## src/rtl/debug_dmi_master.sv

```systemverilog
// rtl/debug_dmi_master.sv - DTM-side DMI initiator with sticky status and dtmcs image
module debug_dmi_master #(
   parameter int ABITS       = 7,
   parameter int IDLE_CYCLES = 1
) (
   input  logic             CLK,
   input  logic             RST_N,
   input  logic             REQ_VALID,
   input  logic [ABITS-1:0] REQ_AD,
   input  logic [31:0]      REQ_DATA,
   input  logic [1:0]       REQ_OP,
   input  logic             DMIRESET,
   input  logic             DMIHARDRESET,
   output logic [ABITS-1:0] RSP_AD,
   output logic [31:0]      RSP_DATA,
   output logic [1:0]       RSP_OP,
   output logic             BUSY,
   output logic [31:0]      DTMCS,
   output logic             DMI_CS,
   output logic             DMI_WR,
   output logic             DMI_RD,
   output logic [ABITS-1:0] DMI_AD,
   output logic [31:0]      DMI_DI,
   input  logic [31:0]      DMI_DO
);

   typedef enum logic [2:0] {
      S_IDLE     = 3'd0,
      S_ISSUE_WR = 3'd1,
      S_ISSUE_RD = 3'd2,
      S_RD_WAIT  = 3'd3,
      S_HOLD     = 3'd4
   } state_t;

   localparam logic [1:0] OP_NOP  = 2'd0;
   localparam logic [1:0] OP_READ = 2'd1;
   localparam logic [1:0] OP_WRITE = 2'd2;

   localparam logic [1:0] ST_OK     = 2'd0;
   localparam logic [1:0] ST_FAILED = 2'd2;
   localparam logic [1:0] ST_BUSY   = 2'd3;

   localparam logic [2:0] IDLE3     = 3'(IDLE_CYCLES);
   localparam logic [5:0] ABITS6    = 6'(ABITS);
   // HOLD runs for IDLE_CYCLES cycles, so the counter is loaded one short.
   localparam logic [2:0] HOLD_LOAD = (IDLE_CYCLES > 0) ? 3'(IDLE_CYCLES - 1) : 3'd0;
   localparam state_t     POST_ACCESS = (IDLE_CYCLES > 0) ? S_HOLD : S_IDLE;

   state_t           state_q;
   logic [2:0]       cnt_q;
   logic             cs_q;
   logic             wr_q;
   logic             rd_q;
   logic [ABITS-1:0] dmi_ad_q;
   logic [31:0]      dmi_di_q;
   logic [ABITS-1:0] rsp_ad_q;
   logic [31:0]      rsp_data_q;
   logic [1:0]       rsp_op_q;
   logic [1:0]       rsp_op_d;

   // Status seen by this cycle's request: DMIRESET clears before the request is judged.
   always_comb begin
      rsp_op_d = DMIRESET ? ST_OK : rsp_op_q;
   end

   // Access sequencer, strobe generation, response capture and sticky status.
   always_ff @(posedge CLK or negedge RST_N) begin
      if (!RST_N) begin
         state_q    <= S_IDLE;
         cnt_q      <= 3'd0;
         cs_q       <= 1'b0;
         wr_q       <= 1'b0;
         rd_q       <= 1'b0;
         dmi_ad_q   <= '0;
         dmi_di_q   <= 32'd0;
         rsp_ad_q   <= '0;
         rsp_data_q <= 32'd0;
         rsp_op_q   <= ST_OK;
      end else begin
         // Strobes are single-cycle: they drop unless re-armed by an accept below.
         cs_q <= 1'b0;
         wr_q <= 1'b0;
         rd_q <= 1'b0;
         if (DMIHARDRESET) begin
            // Abort outright; a request arriving alongside is discarded.
            state_q  <= S_IDLE;
            cnt_q    <= 3'd0;
            rsp_op_q <= ST_OK;
         end else begin
            rsp_op_q <= rsp_op_d;
            case (state_q)
               S_IDLE: begin
                  if (REQ_VALID && (rsp_op_d == ST_OK)) begin
                     rsp_ad_q <= REQ_AD;
                     case (REQ_OP)
                        OP_READ: begin
                           state_q  <= S_ISSUE_RD;
                           cs_q     <= 1'b1;
                           rd_q     <= 1'b1;
                           dmi_ad_q <= REQ_AD;
                           dmi_di_q <= REQ_DATA;
                        end
                        OP_WRITE: begin
                           state_q  <= S_ISSUE_WR;
                           cs_q     <= 1'b1;
                           wr_q     <= 1'b1;
                           dmi_ad_q <= REQ_AD;
                           dmi_di_q <= REQ_DATA;
                        end
                        OP_NOP: begin
                           state_q <= S_IDLE;
                        end
                        default: begin
                           rsp_op_q <= ST_FAILED;
                        end
                     endcase
                  end
               end
               S_ISSUE_WR: begin
                  // The write data is echoed back so the next capture shows it.
                  rsp_data_q <= dmi_di_q;
                  state_q    <= POST_ACCESS;
                  cnt_q      <= HOLD_LOAD;
               end
               S_ISSUE_RD: begin
                  state_q <= S_RD_WAIT;
               end
               S_RD_WAIT: begin
                  // The DM registers its read data, so it is valid one cycle after RD.
                  rsp_data_q <= DMI_DO;
                  state_q    <= POST_ACCESS;
                  cnt_q      <= HOLD_LOAD;
               end
               S_HOLD: begin
                  if (cnt_q == 3'd0) begin
                     state_q <= S_IDLE;
                  end else begin
                     cnt_q <= cnt_q - 3'd1;
                  end
               end
               default: begin
                  state_q <= S_IDLE;
               end
            endcase
            // A request landing mid-access is dropped and flagged, keeping any earlier code.
            if ((state_q != S_IDLE) && REQ_VALID && (rsp_op_d == ST_OK)) begin
               rsp_op_q <= ST_BUSY;
            end
         end
      end
   end

   assign BUSY     = (state_q != S_IDLE);
   assign DMI_CS   = cs_q;
   assign DMI_WR   = wr_q;
   assign DMI_RD   = rd_q;
   assign DMI_AD   = dmi_ad_q;
   assign DMI_DI   = dmi_di_q;
   assign RSP_AD   = rsp_ad_q;
   assign RSP_DATA = rsp_data_q;
   assign RSP_OP   = rsp_op_q;
   assign DTMCS    = {14'd0, 1'b0, 1'b0, 1'b0, IDLE3, rsp_op_q, ABITS6, 4'd1};

endmodule

```

## config.mk

```make
export PLATFORM = asap7
export DESIGN_NAME = debug_dmi_master
export DESIGN_NICKNAME = d
export VERILOG_FILES = /design/src/rtl/debug_dmi_master.sv
export SDC_FILE = /design/constraint.sdc
export NUM_CORES = 1
export LEC_CHECK = 0
export ABC_AREA = 1
export BUFFER_PORTS_ARGS = -buffer_cell BUFx2_ASAP7_75t_R
export CAP_MARGIN = 30
export CELL_PAD_IN_SITES_DETAIL_PLACEMENT = 1
export CELL_PAD_IN_SITES_GLOBAL_PLACEMENT = 1
export CORE_UTILIZATION = 46
export CORNER = TC
export DETAILED_ROUTE_END_ITERATION = 6
export PLACE_DENSITY_LB_ADDON = 0.12
export SETUP_SLACK_MARGIN = 40.0
export SYNTH_ARGS = -nofsm -noshare
export SYNTH_HDL_FRONTEND = slang
export SYNTH_SLANG_ARGS = --single-unit
```

## constraint.sdc

```tcl
# times in ps, capacitances in fF
create_clock -name CLK -period 690 [get_ports CLK]
set_input_delay 69 -clock CLK [delete_from_list [all_inputs] [get_ports CLK]]
set_output_delay 69 -clock CLK [all_outputs]
set_load 5 [all_outputs]
```

==> run metrics, run 1 <==
Synth area leader DFFASRHQNx1; share of cells above drive strength 1 0.3345; hpwl dp 1375 um; cts hold-fix bufs 0; input/output buffers 163; Critical Path Fanout Max 39; CP startpoint state_q[2]; pin count of the biggest net entering global routing 59; PwrDens 8465 nW/um2; Starting Density 0.4695; vias in the first global route 5734; Worst VDD drop 1.890 mV; synth top area cells DFFASRHQNx1 (39%), NOR3x2 (13%), NOR2x2 (6.9%), INVx1 (6.5%), OAI21x1 (6.2%); crit path DAT 440 ps; gr usage total 0.09329; actual slew at the worst max-slew pin 262.1 ps; Synth warnings 1; Clock Latency Late Sink 66 ps; RSZ-0062 raised after global routing no; CP Launch Type flip-flop; num rows 50; grt ovf 0; WL per Instance 1.981 um; critical path endpoint category flip-flop; Hold Vio Cnt, Final 0; ys async rst share 1.000; flops & latches, synth 89; f_max 2542 MHz; ANT nets after route 0; share of the synthesized area in the top cell type 0.3896; area of the multi-input gates 40.79 um2; first-pass GRT wire length 2907 um; Placer Congestion 0.5546; Hold/Removal Path Class in2async; Fill cells 1329; final std cells w/o fill 931; NumNets Final 904; synthesized area 86.59 um2; First DRT Iteration DRCs 109; core box area 184.4 um2; die area 247.1 um2; status finished, final reports clean; CTS tree done; period utilization 0.5701; Synth-to-Final Area Change 18.81%; top post-synthesis cells by count INVx1 (129), DFFASRHQNx1 (89), OAI21x1 (46), NAND2x1 (44), AOI21x1 (43); Slew Limit Fails 0; Seq pwr share 0.301; antenna cells 0; P_sw 0.0004248 W; FF+latch area 33.74 um2; Max Cap Viol 0; R2R Path Start state_q[2]; Tmin final 393.4 ps; max_slew headroom 0.1810; DRC 0; CTS Buf Count 9; CTS root buf BUFx4; Clock Skews 5.626 ps; # resized after CTS 0; Int Power 0.0004460 W; setup tns final 0 ps; clk slew on worst S/H paths 29 ps; htree depth 3; post-synthesis sequential area ratio 0.3896; switching share of power 0.4878; placed insts 915; Post-Route WL 1844 um; syn_area_per_cell 0.1460 um2; Post-CTS Setup Bufs 0; 1st-pass router iterations 4; Sink Count 89; Hold Slack 8.498 ps; drt via density 6.018; Final Setup Violations 0; I/O pin cnt 194; crit path kind reg2reg; Die X-Extent 15.72 um; total number of vias 5603; WP data required 737 ps; Leak 60.23 nW; ys flop type DFFASRHQNx1; cells after synthesis 593; die span in y 15.72 um; Cell variety after synth 28; Clock power frac 0.111; count leader, synth INVx1; clock tree buffer depth 2; Gate power share 0.588
[final cells by class]
cell class / count / area share
clock inverters: 3 / 0.002551
well taps: 100 / 0.02834
repair buffers: 169 / 0.1224
inverters: 132 / 0.05655
clock buffers: 13 / 0.01502
multi-input cells: 306 / 0.3965
tie cells: 119 / 0.05060
flip-flops and latches: 89 / 0.3279
[sequential cells by signal, indices dropped and copies added, names as in the netlist]
register	count
state_q	3
RSP_OP	2
RSP_DATA	32
DMI_CS	1
DMI_RD	1
RSP_AD	7
cnt_q	3
DMI_DI	32
DMI_WR	1
DMI_AD	7
[power by group through the flow]
stage / Clock [W] / Combinational, W / Sequential (W)
floorplan: 0 / 0.000412 / 0.000265
global placement: 0 / 0.000510 / 0.000267
detailed placement: 0 / 0.000516 / 0.000268
CTS: 0.0000991 / 0.000518 / 0.000263
global route: 0.000103 / 0.000536 / 0.000266
finish: 0.0000970 / 0.000512 / 0.000262
[logic make-up (layout without fill, tap and decap cells)]
family	count (synthesis)	count (layout)	synth area share
other cells	2	119	0.001010
xor+xnor	2	2	0.003704
simple gates	182	182	0.3140
flops	89	89	0.3896
compound gates	122	122	0.1534
buf+inv	196	317	0.1382
[metrics by stage]
stage / cell area (um2) / setup WS (ps) / power, W / utilization
3_5_place_dp: 101.1 / 303.8 / 0.0007837 / 0.5480
3_3_place_gp: 101.1 / 309.5 / 0.0007766 / 0.5480
2_1_floorplan: 91.71 / 422.4 / 0.0006763 / -
6_report: 102.9 / 296.6 / 0.0008708 / 0.5578
5_1_grt: 102.9 / 283.6 / 0.0009050 / 0.5578
4_1_cts: 102.9 / 302.0 / 0.0008795 / 0.5578
[final timing paths]
kind / slack (ps) / end / cells after the start
setup reg to reg: 297 / RSP_DATA[20] / 6
hold / removal: 8 / cnt_q[2] / 1
min in group CLK: 23 / RSP_AD[4] / 3
setup / recovery: 297 / RSP_DATA[20] / 6
max in group asynchronous: 541 / DMI_DI[7] / 2
hold reg to reg: 58 / cnt_q[2] / 1
[worst max-delay path, stage by stage, from the launching register on]
cell	delay, ps
DFFASRHQNx1	91
INVx1	24
NOR2x1	25
NAND2x1	117
BUFx6f	67
NAND2x1	21
OAI21x1	11
[layout by cell type, fill, tap and decap left out]
master	count
BUFx10	1
XNOR2x2	1
NAND2x1	44
BUFx3	4
BUFx8	2
OA21x2	1
INVx4	1
OAI21x1	46
NAND2x2	3
INVx2	3
AND4x1	2
NOR3x1	3
BUFx6f	3
NOR3x2	39
NOR2x2	41
DFFASRHQNx1	89
AOI21x1	43
NAND3x1	4
BUFx4	9
INVx1	129
BUFx2	163
NOR2x1	42
TIELOx1	25
NAND3x2	1
OR2x2	1
TIEHIx1	94
AND2x2	2
AO21x1	32
XOR2x2	1
INVx5	1
INVx3	1
[metal layers]
metal  wire (um)  vias to the layer above  part of all wire  GRT usage
M4           179                      121             0.097    0.03177
M6             0                        0                 0          0
M3           897                      338              0.49     0.1885
M7             0                        -                 0          0
M1             -                     2070                 -          -
M2           648                     3074              0.35     0.1984
M5           119                        0             0.065    0.03933
Note: power is estimated with default switching activity, not from simulation.
==> inputs of run 2 (changes only) <==
--- a/config.mk
+++ b/config.mk
@@ -10,7 +10,7 @@
 export CAP_MARGIN = 30
 export CELL_PAD_IN_SITES_DETAIL_PLACEMENT = 1
 export CELL_PAD_IN_SITES_GLOBAL_PLACEMENT = 1
-export CORE_UTILIZATION = 46
+export CORE_UTILIZATION = 38
 export CORNER = TC
 export DETAILED_ROUTE_END_ITERATION = 6
 export PLACE_DENSITY_LB_ADDON = 0.12
==> constraint.sdc (replaced) <==
# times in ps, capacitances in fF
create_clock -name CLK -period 340 [get_ports CLK]
set_input_delay 34 -clock CLK [delete_from_list [all_inputs] [get_ports CLK]]
set_output_delay 34 -clock CLK [all_outputs]
set_load 5 [all_outputs]
==> run 2 against run 1 <==
  * Worst hold slack worse by 5.6 ps
  * Fmax up 37%
  * Utilization down 6.6 points
  * First-iteration DRC count down 53%
  * Via count up 5.4%
  * Critical path depth unchanged
  * Global-route usage down 0.90 points
  * Final area up 7.0%
  * Clock power up 110%
==> run metrics, run 2 (synthesis gave the netlist of run 1 again) <==
status finished, final reports clean; actual slew at the worst max-slew pin 178.3 ps; NumNets Final 989; clock tree buffer depth 2; crit path kind reg2reg; Hold/Removal Path Class in2reg; final total power 0.001795 W; R2R Path Start RSP_OP[1]; CTS root buf BUFx4; Worst VDD drop 4.155 mV; CP startpoint RSP_OP[1]; drt via density 5.754; die span in y 17.10 um; Leak 67.99 nW; Final WS setup 52.11 ps; most common cell after layout, fill and taps aside BUFx2; PwrDens 16310 nW/um2; WL per Instance 1.900 um; 1st-pass router iterations 4; gr usage total 0.08429; die area 292.2 um2; Sink Count 89; total number of vias 5904; post-route cell area 110.0 um2; Clock Latency Late Sink 66 ps; dpl ws 56.07 ps; Final Setup Violations 0; Starting Density 0.3870; CP most frequent cell NOR2x2; WP data required 389 ps; Critical Path Fanout Max 19; placed insts 934; first-pass GRT wire length 3090 um; htree depth 3; antenna cells 0; First DRT Iteration DRCs 51; area of the multi-input gates 40.79 um2; Hold Vio Cnt, Final 0; RSZ-0062 raised after global routing no; critical path endpoint DMI_DI[0]; Placer Congestion 0.5567; Slew Limit Fails 0; Worst path slowest cell DFFASRHQNx1; Post-Route WL 1949 um; I/O pin cnt 194; Area after DPL 102.6 um2; vias in the first global route 6210; CTS tree done; final std cells w/o fill 1026; setup tns final 0 ps; hpwl dp 1451 um; Fill cells 1565; FF+latch area 33.74 um2; CTS Buf Count 9; Synth-to-Final Area Change 27.07%; f_max 3474 MHz; crit path DAT 336 ps; Critical Path, Cell by Cell OAI21x1, NOR2x2, NAND2x2, BUFx10, NOR3x2, NOR2x2; input/output buffers 163; critical path endpoint category flip-flop; Clock Skews 4.678 ps; RR Endpoint DMI_DI[0]; grt ovf 0; crit-path max cell delay 76 ps; # resized after CTS 0; period utilization 0.8467; clk slew on worst S/H paths 27 ps; DRC 0; commonest cells after routing, fill and taps aside BUFx2 (238), INVx1 (129), TIEHIx1 (94); Die X-Extent 17.10 um; core box area 223.7 um2; CP Launch Type flip-flop; num rows 55; Max Cap Viol 0; pin count of the biggest net entering global routing 47; Worst R2R Setup Slack 52 ps; share of cells above drive strength 1 0.3963; max_slew headroom 0.4428; Tmin final 287.9 ps; Reg2Reg Depth 6; ANT nets after route 0
==> run 2: cell count changes in the layout (fill, tap and decap cells not counted) <==
cell    previous run  this run
BUFx10             1         2
BUFx2            163       238
BUFx3              4         7
BUFx6f             3         7
BUFx8              2         4
==> run 2: report_power, final <==
part           internal [W]  switching, W
Clock             0.0000914      0.000110
Sequential         0.000490     0.0000407
Combinational      0.000344      0.000718
Total              0.000926      0.000869
==> run 2: timing repair <==
item / CTS / global route
setup buffers: 0 / 0
hold buffers: 74 / 2
hold endpoints to repair: 124 / 5
==> run 2: how the worst min path moves through the flow <==
stage	start	endpoint	slack (ps)	depth (start not counted)
floorplan	RST_N	DMI_AD[0]	13	0
global placement	cnt_q[2]	cnt_q[2]	58	1
detailed placement	cnt_q[2]	cnt_q[2]	58	1
CTS	DMI_DO[26]	RSP_DATA[26]	0.2	4
global route	DMI_DO[8]	RSP_DATA[8]	0.1	4
finish	DMI_DO[8]	RSP_DATA[8]	3	4
==> run 2: worst max-delay path, delay by kind of cell (launching register included) <==
family | cells | cell delay, ps
AO/OA/AOI/OAI | 1 | 43
buffers and inverters | 1 | 40
AND/OR/NAND/NOR | 4 | 95
flip-flops | 1 | 76
==> run 2: final cells by class <==
cell class | count | share of cell area
Tap cell | 110 | 0.02915
Clock inverter | 3 | 0.002385
Inverter | 132 | 0.05287
Clock buffer | 13 | 0.01471
Multi-Input combinational cell | 306 | 0.3707
Timing Repair Buffer | 254 | 0.1762
Sequential cell | 89 | 0.3066
Tie cell | 119 | 0.04730
==> run 2: stage by stage <==
stage | hold slack, ps | utilization
after floorplan | 12.84 | -
after global placement | 57.76 | 0.4587
after detailed placement | 57.87 | 0.4587
after CTS | 0.1989 | 0.4912
after global routing | 0.1364 | 0.4918
final | 2.909 | 0.4918
==> run 2: metal layers <==
layer  part of all wire  wire [um]  vias to the layer above  GRT usage
M3                 0.49        961                      308     0.1740
M5                0.053        104                        0    0.02869
M2                 0.36        692                     3243     0.1751
M4                0.098        191                      116    0.03466
M7                    0          0                        -          0
M6                    0          0                        0          0
M1                    -          -                     2237          -
==> inputs of run 3 (changes only) <==
==> constraint.sdc (replaced) <==
# times in ps, capacitances in fF
create_clock -name CLK -period 250 [get_ports CLK]
set_input_delay 25 -clock CLK [delete_from_list [all_inputs] [get_ports CLK]]
set_output_delay 25 -clock CLK [all_outputs]
set_load 5 [all_outputs]
==> run 3 against run 2 <==
  * The run now ends with setup timing unresolved
  * Non-clock buffer count grew 155
  * Flip-flop and latch count stayed put
  * Utilization rose by 10 points
  * Sequential share of layout area shrank 5.4 points
  * Die area stayed put
  * Wire length grew 18%
  * Fmax increased by 15%
  * Via count is 14% higher
  * Combinational power grew 76%
  * Critical path depth rose by 2
  * First-iteration DRC count is 61% higher
==> run metrics, run 3 (synthesis gave the netlist of run 1 again) <==
post-route cell area 133.5 um2; gr busiest metal M3; Clock power frac 0.086; Final WS setup -1.251 ps; core box area 223.7 um2; RSZ-0062 raised after global routing yes; DRC 0; Placer Congestion 0.5427; Sink Count 89; num rows 55; I/O pin cnt 194; CP Launch Type flip-flop; Int Power 0.001531 W; NumNets Final 1144; Hold Vio Cnt, Final 0; Tmin final 251.3 ps; Synth-to-Final Area Change 54.15%; Worst path slowest cell DFFASRHQNx1; Area after DPL 107.7 um2; Critical Path Fanout Max 6; GR Util M2 0.2038; critical path endpoint category flip-flop; ANT nets after route 0; CTS tree done; Post-Route WL 2302 um; CP top delay family buffers and inverters; antenna cells 0; Bufs and invs on worst path 4; Max Cap Viol 0; R2R Path Start state_q[0]; switching share of power 0.4664; Clock Skews 5.681 ps; Critical Path, Cell by Cell BUFx3, NAND3x2, INVx2, NAND2x2, BUFx6f, BUFx12f, NOR3x2, NOR2x2; M3 wire length 1199 um; Slew Limit Fails 0; Reg2Reg Depth 8; vias in the first global route 6897; grt ovf 0; hpwl dp 1563 um; Hold Path Depth 4; most common cell after layout, fill and taps aside BUFx2; actual slew at the worst max-slew pin 202.7 ps; CTS root buf BUFx4; violated checks setup timing; drt via density 5.683; fin util 0.5966; WHS Endpoint state_q[1]; input/output buffers 163; Leak 109.5 nW; M4 GRT Util 0.03206; dpl ws -1.627 ps; Worst VDD drop 6.088 mV; share of cells above drive strength 1 0.5817; Clock Latency Late Sink 68 ps; htree depth 3; RR Endpoint DMI_DI[13]; crit path DAT 302 ps; wire length on M2 821 um; Worst R2R Setup Slack -1 ps; status finished with violations; crit path kind reg2reg; gr usage total 0.09661; CTS Buf Count 9; clock tree buffer depth 2; period utilization 1.005; total number of vias 6712; WL M4 181 um; P_sw 0.001338 W; crit-path max cell delay 66 ps; Gate power share 0.653; Hold/Removal Path Class in2reg; WL per Instance 1.949 um; f_max 3980 MHz; commonest cells after routing, fill and taps aside BUFx2 (211), BUFx3 (132), TIEHIx1 (94); die span in y 17.10 um; GR Util M3 0.2062; max_slew headroom 0.3665; WP data required 301 ps; min-delay src REQ_OP[0]; 1st-pass router iterations 3; Final Setup Violations 3; pin count of the biggest net entering global routing 38; clk slew on worst S/H paths 31 ps; Starting Density 0.3870; first-pass GRT wire length 3518 um; die area 292.2 um2; Die X-Extent 17.10 um; PwrDens 21490 nW/um2; First DRT Iteration DRCs 82; Seq pwr share 0.261
## run 3: cell types whose count changed in the layout (fill, tap and decap cells not counted), moves of 27 or more
| cell | before | now |
|---|---|---|
| INVx2 | 3 | 59 |
| BUFx6f | 7 | 41 |
| NAND2x2 | 3 | 32 |
| BUFx3 | 7 | 132 |
| INVx1 | 129 | 71 |
| BUFx2 | 238 | 211 |
| NAND2x1 | 44 | 15 |
## run 3: worst register-to-register path, stage delays in order (launching register included)
cell	delay (ps)
DFFASRHQNx1	66
BUFx3	26
NAND3x2	19
INVx2	15
NAND2x2	25
BUFx6f	28
BUFx12f	21
NOR3x2	23
NOR2x2	11
## run 3: stage by stage
stage | hold slack (ps) | cells | total power, W | TNS (ps)
6_report | 3.299 | 1181 | 0.002869 | -1.655
5_1_grt | -0.06732 | 1181 | 0.002973 | -331.2
4_1_cts | 0.06634 | 1139 | 0.002697 | 0
3_5_place_dp | 44.64 | 966 | 0.002256 | -2.653
3_3_place_gp | 44.29 | 966 | 0.002235 | 0
2_1_floorplan | 3.837 | 710 | 0.001916 | -717.3
## run 3: repair_timing
action / in CTS / in global routing
setup buffers: 27 / 40
setup endpoints to repair: 129 / 158
pin swaps: 27 / 20
gates resized for setup: 141 / 95
hold endpoints to repair: 120 / 1
hold buffers: 119 / 1
gates cloned: 11 / 1
## run 3: how the worst max path moves through the flow
stage | start | endpoint | slack [ps] | cells after the start
floorplan | state_q[2] | DMI_DI[0] | -17 | 6
global placement | state_q[0] | RSP_AD[2] | 1 | 6
detailed placement | state_q[0] | RSP_AD[2] | -2 | 6
CTS | state_q[2] | BUSY | 0.5 | 3
global route | state_q[0] | DMI_DI[16] | -14 | 8
finish | state_q[0] | DMI_DI[13] | -1 | 8
## run 3: power by group through the flow
stage	Combinational, W	Clock, W	Sequential [W]
global placement	0.00150	0	0.000735
detailed placement	0.00152	0	0.000738
global route	0.00195	0.000265	0.000758
finish	0.00187	0.000247	0.000750
CTS	0.00172	0.000253	0.000728
floorplan	0.00118	0	0.000731
## run 3: layer usage
| layer | vias to the layer above | share of wire |
|---|---|---|
| M7 | - | 0 |
| M6 | 0 | 0 |
| M5 | 0 | 0.043 |
| M4 | 117 | 0.079 |
| M3 | 336 | 0.52 |
| M2 | 3711 | 0.36 |
| M1 | 2548 | - |
## run 3: final cells by class
type	instances	area, um2
Clock buffer	9	0.9185
Clock inverter	7	0.8602
Fill cell	1628	90.25
Inverter	132	6.692
Multi-Input combinational cell	306	43.62
Sequential cell	89	33.74
Tap cell	110	3.208
Tie cell	119	5.205
Timing Repair Buffer	409	39.23
